### src/rtl/imem_uart_loader_pkg.sv
// Shared types and helpers for the UART instruction-memory loader.
// Holds the sync byte, FSM encodings and the baud divider calculation.
package imem_uart_loader_pkg;

    localparam logic [7:0] SYNC_BYTE = 8'hA5;

    typedef enum logic [2:0] {
        IDLE,
        COUNT,
        DATA,
        CHECK,
        DONE,
        ERR
    } ldr_state_t;

    typedef enum logic [1:0] {
        RX_IDLE,
        RX_START,
        RX_DATA,
        RX_STOP
    } rx_state_t;

    // Rounded clock cycles per UART bit.
    function automatic int calc_div(input int clk_hz, input int baud);
        return (clk_hz + baud / 2) / baud;
    endfunction

endpackage

### src/rtl/imem_uart_loader_uart_rx.sv
// 8N1 UART receiver: 2-FF synchronizer, mid-bit sampling, glitch-rejecting start bit.
// Latency: byte_valid/ferr pulse one cycle after the stop-bit sample.
// Backpressure: none; each byte is a single-cycle pulse that must be consumed.
module imem_uart_loader_uart_rx
    import imem_uart_loader_pkg::*;
#(
    parameter int DIV = 868
) (
    input  logic       clk,
    input  logic       rst,
    input  logic       rx_pin,
    output logic       byte_valid,
    output logic [7:0] byte_data,
    output logic       ferr
);

    localparam int CW   = $clog2(DIV + 1);
    localparam int HALF = (DIV / 2 > 0) ? DIV / 2 : 1;

    logic            rx_meta, rx_sync, rx_prev;
    rx_state_t       state, state_nxt;
    logic [CW-1:0]   cnt, cnt_nxt;
    logic [2:0]      bit_idx, bit_nxt;
    logic [7:0]      shreg, sh_nxt;
    logic            vld_nxt, ferr_nxt;

    assign byte_data = shreg;

    always_ff @(posedge clk) begin
        if (rst) begin
            rx_meta    <= 1'b1;
            rx_sync    <= 1'b1;
            rx_prev    <= 1'b1;
            state      <= RX_IDLE;
            cnt        <= '0;
            bit_idx    <= '0;
            shreg      <= '0;
            byte_valid <= 1'b0;
            ferr       <= 1'b0;
        end else begin
            rx_meta    <= rx_pin;
            rx_sync    <= rx_meta;
            rx_prev    <= rx_sync;
            state      <= state_nxt;
            cnt        <= cnt_nxt;
            bit_idx    <= bit_nxt;
            shreg      <= sh_nxt;
            byte_valid <= vld_nxt;
            ferr       <= ferr_nxt;
        end
    end

    always_comb begin
        state_nxt = state;
        cnt_nxt   = cnt + CW'(1);
        bit_nxt   = bit_idx;
        sh_nxt    = shreg;
        vld_nxt   = 1'b0;
        ferr_nxt  = 1'b0;
        case (state)
            RX_IDLE: begin
                cnt_nxt = '0;
                if (rx_prev && !rx_sync) state_nxt = RX_START;
            end
            RX_START: begin
                // A line that is high again at half-bit was only a glitch.
                if (cnt == CW'(HALF - 1)) begin
                    cnt_nxt   = '0;
                    bit_nxt   = '0;
                    state_nxt = rx_sync ? RX_IDLE : RX_DATA;
                end
            end
            RX_DATA: begin
                if (cnt == CW'(DIV - 1)) begin
                    cnt_nxt = '0;
                    sh_nxt  = {rx_sync, shreg[7:1]};
                    bit_nxt = bit_idx + 3'd1;
                    if (bit_idx == 3'd7) state_nxt = RX_STOP;
                end
            end
            RX_STOP: begin
                if (cnt == CW'(DIV - 1)) begin
                    cnt_nxt   = '0;
                    state_nxt = RX_IDLE;
                    vld_nxt   = rx_sync;
                    ferr_nxt  = !rx_sync;
                end
            end
            default: state_nxt = RX_IDLE;
        endcase
    end

endmodule

### src/rtl/imem_uart_loader.sv
// Framed UART program loader driving the instruction-memory write port; holds the CPU during loads.
// Latency: each word is written the cycle after its 4th byte's byte_valid.
// Backpressure: none; memory write port always accepts, UART input cannot be stalled.
module imem_uart_loader
    import imem_uart_loader_pkg::*;
#(
    parameter int CLK_HZ      = 100000000,
    parameter int BAUD        = 115200,
    parameter int ADDR_W      = 6,
    parameter int TIMEOUT_CYC = 16 * calc_div(CLK_HZ, BAUD) * 10
) (
    input  logic              sys_clk_in,
    input  logic              sys_rst,
    input  logic              uart_rx_pin,
    output logic              wea,
    output logic [ADDR_W-1:0] addra,
    output logic [31:0]       dina,
    output logic              cpu_hold,
    output logic              load_done,
    output logic              load_err,
    output logic [ADDR_W:0]   word_cnt
);

    localparam int DIV   = calc_div(CLK_HZ, BAUD);
    localparam int DEPTH = 1 << ADDR_W;
    localparam int CW    = ADDR_W + 1;
    localparam int TW    = $clog2(TIMEOUT_CYC + 1);

    logic       byte_valid, ferr;
    logic [7:0] byte_data;

    imem_uart_loader_uart_rx #(.DIV(DIV)) u_rx (
        .clk        (sys_clk_in),
        .rst        (sys_rst),
        .rx_pin     (uart_rx_pin),
        .byte_valid (byte_valid),
        .byte_data  (byte_data),
        .ferr       (ferr)
    );

    ldr_state_t        state, state_nxt;
    logic [CW-1:0]     n_words, n_nxt, wc_nxt;
    logic [1:0]        byte_idx, bidx_nxt;
    logic [31:0]       asm_word, asm_nxt, dina_nxt;
    logic [7:0]        csum, csum_nxt;
    logic [TW-1:0]     tmo, tmo_nxt;
    logic [ADDR_W-1:0] addra_nxt;
    logic              wea_nxt, hold_nxt, done_nxt, err_nxt, go_err;

    always_ff @(posedge sys_clk_in) begin
        if (sys_rst) begin
            state     <= IDLE;
            n_words   <= '0;
            byte_idx  <= '0;
            asm_word  <= '0;
            csum      <= '0;
            tmo       <= '0;
            wea       <= 1'b0;
            addra     <= '0;
            dina      <= '0;
            cpu_hold  <= 1'b0;
            load_done <= 1'b0;
            load_err  <= 1'b0;
            word_cnt  <= '0;
        end else begin
            state     <= state_nxt;
            n_words   <= n_nxt;
            byte_idx  <= bidx_nxt;
            asm_word  <= asm_nxt;
            csum      <= csum_nxt;
            tmo       <= tmo_nxt;
            wea       <= wea_nxt;
            addra     <= addra_nxt;
            dina      <= dina_nxt;
            cpu_hold  <= hold_nxt;
            load_done <= done_nxt;
            load_err  <= err_nxt;
            word_cnt  <= wc_nxt;
        end
    end

    always_comb begin
        state_nxt = state;
        n_nxt     = n_words;
        bidx_nxt  = byte_idx;
        asm_nxt   = asm_word;
        csum_nxt  = csum;
        tmo_nxt   = tmo;
        wea_nxt   = 1'b0;
        addra_nxt = addra;
        dina_nxt  = dina;
        hold_nxt  = cpu_hold;
        done_nxt  = load_done;
        err_nxt   = load_err;
        wc_nxt    = word_cnt;
        go_err    = 1'b0;

        // Inter-byte watchdog; an arriving byte always beats expiry.
        if (state == COUNT || state == DATA || state == CHECK) begin
            if (byte_valid) tmo_nxt = '0;
            else if (tmo == TW'(TIMEOUT_CYC - 1)) go_err = 1'b1;
            else tmo_nxt = tmo + TW'(1);
            if (ferr) go_err = 1'b1;
        end

        case (state)
            IDLE, DONE, ERR: begin
                if (byte_valid && byte_data == SYNC_BYTE) begin
                    state_nxt = COUNT;
                    hold_nxt  = 1'b1;
                    done_nxt  = 1'b0;
                    err_nxt   = 1'b0;
                    wc_nxt    = '0;
                    tmo_nxt   = '0;
                end
            end
            COUNT: begin
                if (byte_valid) begin
                    if (byte_data == 8'd0 || int'(byte_data) > DEPTH) begin
                        go_err = 1'b1;
                    end else begin
                        n_nxt     = CW'(byte_data);
                        csum_nxt  = byte_data;
                        bidx_nxt  = '0;
                        state_nxt = DATA;
                    end
                end
            end
            DATA: begin
                if (byte_valid) begin
                    // Little-endian: the first byte drifts down to bits [7:0].
                    asm_nxt  = {byte_data, asm_word[31:8]};
                    csum_nxt = csum ^ byte_data;
                    bidx_nxt = byte_idx + 2'd1;
                    if (byte_idx == 2'd3) begin
                        wea_nxt   = 1'b1;
                        addra_nxt = word_cnt[ADDR_W-1:0];
                        dina_nxt  = {byte_data, asm_word[31:8]};
                        wc_nxt    = word_cnt + CW'(1);
                        if (word_cnt + CW'(1) == n_words) state_nxt = CHECK;
                    end
                end
            end
            CHECK: begin
                if (byte_valid) begin
                    if (byte_data == csum) begin
                        state_nxt = DONE;
                        done_nxt  = 1'b1;
                        hold_nxt  = 1'b0;
                    end else begin
                        go_err = 1'b1;
                    end
                end
            end
            default: state_nxt = IDLE;
        endcase

        if (go_err) begin
            state_nxt = ERR;
            err_nxt   = 1'b1;
            hold_nxt  = 1'b1;
        end
    end

endmodule
### config.mk
export PLATFORM = ihp-sg13g2
export DESIGN_NAME = imem_uart_loader
export DESIGN_NICKNAME = d
export VERILOG_FILES = /design/src/rtl/imem_uart_loader_pkg.sv /design/src/rtl/imem_uart_loader_uart_rx.sv /design/src/rtl/imem_uart_loader.sv
export SDC_FILE = /design/constraint.sdc
export NUM_CORES = 1
export LEC_CHECK = 0
export ABC_AREA = 1
export BUFFER_PORTS_ARGS = -buffer_cell sg13g2_buf_2
export CELL_PAD_IN_SITES_DETAIL_PLACEMENT = 1
export CELL_PAD_IN_SITES_GLOBAL_PLACEMENT = 1
export CORE_ASPECT_RATIO = 1.25
export CORE_MARGIN = 20
export CORE_UTILIZATION = 43
export CTS_BUF_LIST = sg13g2_buf_4 sg13g2_buf_8 sg13g2_buf_16
export DETAILED_ROUTE_END_ITERATION = 16
export PLACE_DENSITY_LB_ADDON = 0.1
export SYNTH_ARGS = -nofsm -noshare
export SYNTH_HDL_FRONTEND = slang
export SYNTH_SLANG_ARGS = --single-unit
export TNS_END_PERCENT = 5
### constraint.sdc
create_clock -name sys_clk_in -period 1.3 [get_ports sys_clk_in]
set_input_delay 0.195 -clock sys_clk_in [delete_from_list [all_inputs] [get_ports sys_clk_in]]
set_output_delay 0.195 -clock sys_clk_in [all_outputs]
set_load 0.03 [all_outputs]
==> results of run 1 <==
[timing repair]
item / in CTS / in global routing
resized for setup: 16 / 57
setup buffers: 4 / 18
hold buffers: 1 / 0
setup endpoints to repair: 64 / 100
pin swaps: 2 / 28
cloned: 0 / 0
hold endpoints to repair: 1 / 0
[sequential cells by signal, indices dropped and copies added, names as in the netlist, 2 cells and up]
signal	cells
dina	32
csum	8
u_rx.state	2
u_rx.bit_idx	3
addra	6
word_cnt	7
n_words	7
state	3
asm_word	24
u_rx.cnt	10
u_rx.byte_data	8
tmo	18
byte_idx	2
[kinds of logic after synthesis]
family,share of synthesized area
and+or+nand+nor,0.169
AOI/OAI and AO/OA,0.167
DFF,0.570
buffers and inverters,0.0724
xor gates and xnor gates,0.0207
other,0.000607
[report_power, final]
| part | switching, W | internal [W] |
|---|---|---|
| Clock | 0.00155 | 0.00367 |
| Combinational | 0.000235 | 0.0000976 |
| Sequential | 0.0000311 | 0.00586 |
| Total | 0.00181 | 0.00962 |
[layout make-up]
class	count	area share
Clock buffer	49	0.0935
Clock inverter	11	0.00372
Sequential cell	139	0.425
Inverter	94	0.0338
Timing Repair Buffer	194	0.105
Tie cell	139	0.0627
Multi-Input combinational cell	474	0.276
[path summary, 6_finish.rpt]
kind | start | endpoint | slack (ps) | cells after the start
max | word_cnt[2] | state[2] | -80 | 14
min | sys_rst | u_rx.byte_valid | 50 | 2
max reg2reg | word_cnt[2] | state[2] | -80 | 14
min reg2reg | u_rx.cnt[0] | u_rx.cnt[0] | 270 | 1
[worst max-delay path, cell delays in order (launching register included)]
cell	delay, ps
dfrbpq_1	180
nand3_1	150
buf_1	110
nand2_1	50
nand2_1	70
nand2_1	80
nand2_2	70
nor2_2	70
nand2_2	60
nor2_2	70
nand2_2	50
nand2_2	40
nand2_2	70
o21ai_1	130
nor2_1	70
[metrics by stage]
| step | worst slack [ps] | area (um^2) | total power (W) | std cells | utilization |
|---|---|---|---|---|---|
| 2_1_floorplan | 0.351 | 13000 | 0.00616 | 882 | - |
| 3_3_place_gp | -49.1 | 14100 | 0.00623 | 1015 | 0.521 |
| 3_5_place_dp | -197 | 14100 | 0.00624 | 1017 | 0.522 |
| 4_1_cts | -85.3 | 15800 | 0.0115 | 1082 | 0.583 |
| 5_1_grt | -198 | 16100 | 0.0118 | 1100 | 0.596 |
| 6_report | -82.1 | 16100 | 0.0114 | 1100 | 0.596 |
[layer usage]
layer   vias to the layer above  part of all wire
Metal4                        0             0.029
Metal1                     3150                 -
Metal3                      108              0.38
Metal5                        -                 0
Metal2                     2670              0.59
[cells in the mapped netlist]
cell type / count
a21oi_1: 103
nand2_2: 5
buf_2: 9
nand3_1: 33
nand2b_1: 7
nor3_2: 4
inv_4: 2
inv_1: 87
buf_4: 1
a21o_1: 5
nor4_2: 1
and2_1: 2
buf_1: 23
inv_2: 5
dfrbpq_1: 139
nor3_1: 22
buf_8: 3
xnor2_1: 9
a22oi_1: 7
nor2_1: 68
nor4_1: 4
nand2_1: 69
nor2_2: 7
nor2b_2: 1
nand4_1: 4
and3_1: 1
tiehi: 1
nand3b_1: 2
xor2_1: 8
o21ai_1: 102
nor2b_1: 10
==> run metrics, run 1 <==
status finished with violations; failing checks fanout limit, setup timing; port bufs 51; share of layout cells above drive strength 1 0.195; Root Driver buf_8; grt total ovfl 0; DRC Markers 0; Hold Vio Cnt, Final 0; row cnt 48; final period utilization 1.06; Cell variety after synth 31; Seq. cell area slightly below 7000 um^2; antenna-violating nets left 0; Seq/Total Area, Yosys 0.570; ranking of synthesized cells by area dfrbpq_1 (57%), a21oi_1 (7.8%), o21ai_1 (7.7%); Metal4 Wirelength roughly 750 um; grt Metal3 use 0.112; synthesis-to-finish area growth 34.6%; post-synthesis register bit count 139; post-synthesis cell area around 12000 um^2; min Tclk post-route 1380 ps; Skew-Pair Late Insertion Delay 370 ps; CTS Buf Count 49; initial antenna violation count 0; routed len/inst 23.3 um; first-pass GRT wire length 40.3 mm; post-synth top area share 0.570; Setup WS post-layout -82.1 ps; WL Metal2 ~15 mm; Crit Path Category flip-flop to flip-flop; Synth area leader dfrbpq_1; setup TNS -482 ps; Max H-tree Level 5; largest net degree at the start of global routing 17; Setup violations, final 11; power per cell area 711 nW/um^2; Initial Util 0.443; diode count 0; GR Util Metal2 0.221; clk sinks 139; Critical Path End Type flip-flop; overall routing resource usage 0.0802; Peak Freq 0.724 GHz; max-fanout violation count 1; CTS tree done; most common cell after layout, fill and taps aside tiehi; Clock Path Buffers 3; number of vias per cell 5.39; DIE AREA 42800 um^2; Tap Cells 0; final max-slew violation count 0; Core Area 27000 um^2; LEAKAGE 652 nW; drt initial violations 254; final WL 25.6 mm; multi-input logic area roughly 4400 um^2; most frequent cells in the layout tiehi (139), dfrbpq_1 (125), buf_1 (109), o21ai_1 (102), a21oi_1 (100); measured slew at the worst slew-check pin about 210 ps; CP arrival 1630 ps; Metal4 Track Usage GR 0.00104; Final Skew roughly 6.3 ps; Worst VDD drop 8730 uV; Die X 189 um; post-synthesis cell count 744; CP Launch Type flip-flop; Most Crowded Layer GR Metal2; RSZ-0062 raised after global routing yes; Post-DP HPWL about 19 mm; vias in the first global route 6176; Via Count 5928; max-cap viol count 0; Mapped Avg Cell Area approximately 16 um^2; routability-driven placement congestion ratio 0.500; final hold slack 48.4 ps; routed wl Metal3 9.74 mm; crit path max fanout 4; Critical Path RT 1550 ps; clock slew at reported path FFs roughly 30 ps; YS warnings 1; io pins 52; relative slew slack 0.918; chip height between 200 and 250 um; nets@finish 1094; Fillers 1876; drt pass-1 iters 4; hold crit path type primary input to flip-flop
Power figures use the tool's default switching activity.
==> inputs of run 2 (changes only) <==
Settings changed: RECOVER_POWER set to 100.
==> run 2 against run 1 <==
  * The flow still finishes with violations (fanout limit, setup timing)
  * Final cell count unchanged
  * Core utilization is 0.54 points lower
  * Sequential power is essentially flat
  * Non-clock buffer count unchanged
  * Via count hardly changed
  * First-iteration DRC count fell by 7.5%
  * Combinational power is essentially flat
  * Largest power group unchanged
==> run metrics, run 2 (synthesis results as in run 1) <==
Finished Cell Area 15900 um^2 (was 16100 um^2); relative slew slack 0.911 (was 0.918); CTS tree done (unchanged); failing checks fanout limit, setup timing (unchanged); CP most frequent cell nand2_2 (unchanged); max-fanout violation count 1 (unchanged); Max H-tree Level 5 (unchanged); most common cell after layout, fill and taps aside buf_1 (was tiehi); final max-slew violation count 0 (unchanged); first-pass GRT wire length 40.3 mm (unchanged); io pins 52 (unchanged); worst hold stages 2 (unchanged); Register-to-Register Path Depth 14 (unchanged); CP Launch Type flip-flop (unchanged); Final Skew 5.36 ps (was 6.29 ps); hold crit path type primary input to flip-flop (unchanged); CP Depth 14 (unchanged); synthesis-to-finish area growth 33.4% (was 34.6%); Setup WS post-layout -88.9 ps (was -82.1 ps); final period utilization 1.07 (was 1.06); clk sinks 139 (unchanged); worst path cell trace nand3_1 -> buf_1 -> nand2_1 -> nand2_1 -> nand2_1 -> nand2_2 -> nor2_2 -> nand2_2 -> nor2_2 -> nand2_2 -> nand2_2 -> nand2_2 -> o21ai_1 -> nor2_1 (unchanged); Hold Vio Cnt, Final 0 (unchanged); Crit Path Category flip-flop to flip-flop (unchanged); vias in the first global route 6176 (unchanged); largest net degree at the start of global routing 17 (unchanged); port bufs 51 (unchanged); slowest cell on the critical path dfrbpq_2 (was dfrbpq_1); grt total ovfl 0 (unchanged); antenna-violating nets left 0 (unchanged); crit path max fanout 4 (unchanged); Top reg by flops dina (unchanged); Core Area 27000 um^2 (unchanged); Initial Util 0.443 (unchanged); min Tclk post-route 1390 ps (was 1380 ps); LEAKAGE 654 nW (was 652 nW); DIE AREA 42800 um^2 (unchanged); Area after DPL 14100 um^2 (unchanged); routability-driven placement congestion ratio 0.500 (unchanged); Top Registers dina (32), asm_word (24), tmo (18) (unchanged); measured slew at the worst slew-check pin 222 ps (was 206 ps); Critical Path End Type flip-flop (unchanged); diode count 0 (unchanged); overall routing resource usage 0.0802 (unchanged); power per cell area 717 nW/um^2 (was 711 nW/um^2); final WL 25.7 mm (was 25.6 mm); number of vias per cell 5.39 (about the same); routed len/inst 23.3 um (about the same); Worst VDD drop 8730 uV (about the same); Root Driver buf_8 (unchanged); chip height 226 um (unchanged); initial antenna violation count 0 (unchanged); number of flip-flops in the largest register 32 (unchanged); most frequent cells in the layout buf_1 (164), tiehi (139), dfrbpq_1 (126), o21ai_1 (102), a21oi_1 (100) (was tiehi (139), dfrbpq_1 (125), buf_1 (109), o21ai_1 (102), a21oi_1 (100)); Critical Path RT 1550 ps (about the same); CTS Buf Count 49 (unchanged); Via Count 5929 (was 5928); Peak Freq 0.720 GHz (was 0.724 GHz); Skew-Pair Late Insertion Delay 370 ps (about the same); drt pass-1 iters 4 (unchanged); row cnt 48 (unchanged); Tap Cells 0 (unchanged); status finished with violations (unchanged); family with the most delay on the worst path simple AND/OR/NAND/NOR gates (unchanged); Setup violations, final 22 (was 11); clock slew at reported path FFs 30 ps (about the same); CP arrival 1640 ps (was 1630 ps); nets@finish 1094 (unchanged); Max stage delay on crit path 190 ps (was 180 ps); Post-DP HPWL 19.1 mm (unchanged); RSZ-0062 raised after global routing yes (unchanged); final hold slack 123 ps (was 48.4 ps); max-cap viol count 0 (unchanged); Die X 189 um (unchanged); worst path bufs/invs 1 (unchanged); share of layout cells above drive strength 1 0.140 (was 0.195); Clock Path Buffers 3 (unchanged); DRC Markers 0 (unchanged); drt initial violations 235 (was 254)
-- run 2: changes by cell type in the layout (fill, tap and decap cells not counted), moves of 2 or more --
| cell | change |
|---|---|
| buf_1 | +55 |
| nor2_1 | +2 |
| buf_4 | -2 |
| nor2_2 | -2 |
| buf_2 | -52 |
-- run 2: path summary, 6_finish.rpt --
check | end | from | slack [ps]
worst max-delay path | state[2] | word_cnt[1] | -90
worst min-delay path | u_rx.byte_valid | sys_rst | 120
worst max register to register | state[2] | word_cnt[1] | -90
worst min register to register | u_rx.cnt[0] | u_rx.cnt[0] | 270
-- run 2: cell type report --
type | count | area, um^2
clock buffer | 49 | 1500
clock inverter | 11 | 59.9
fill | 1894 | 11100
inverter | 94 | 539
multi-input combinational | 474 | 4430
sequential | 139 | 6830
tie | 139 | 1010
timing repair buffer | 194 | 1570
-- run 2: repair_timing --
| item | in CTS | in global routing |
|---|---|---|
| hold buffers | 1 | 0 |
| endpoints found under the setup margin | 64 | 100 |
| setup buffers | 4 | 18 |
| pin swaps | 2 | 28 |
| gates resized for setup | 16 | 57 |
| hold endpoints to repair | 1 | 0 |
-- run 2: per-stage QoR --
stage,util,instances,setup TNS (ps),total power [W],setup slack (ps)
2_1_floorplan,-,882,0,0.00616,0.351
3_3_place_gp,0.521,1015,-165,0.00623,-49.1
3_5_place_dp,0.522,1017,-1770,0.00624,-197
4_1_cts,0.583,1082,-309,0.0115,-85.3
5_1_grt,0.590,1100,-8130,0.0118,-198
6_report,0.590,1100,-627,0.0114,-88.9
-- run 2: power breakdown --
group	internal [W]	switching (W)
clock	0.00367	0.00154
sequential	0.00586	0.0000292
combinational	0.0000967	0.000233
-- run 2: metal layers --
layer / routed length [um] / vias up / GRT usage
Metal5: 0 / - / 0
Metal4: 601 / 0 / 0.00104
Metal3: 9750 / 101 / 0.112
Metal1: - / 3149 / -
Metal2: 15300 / 2679 / 0.221
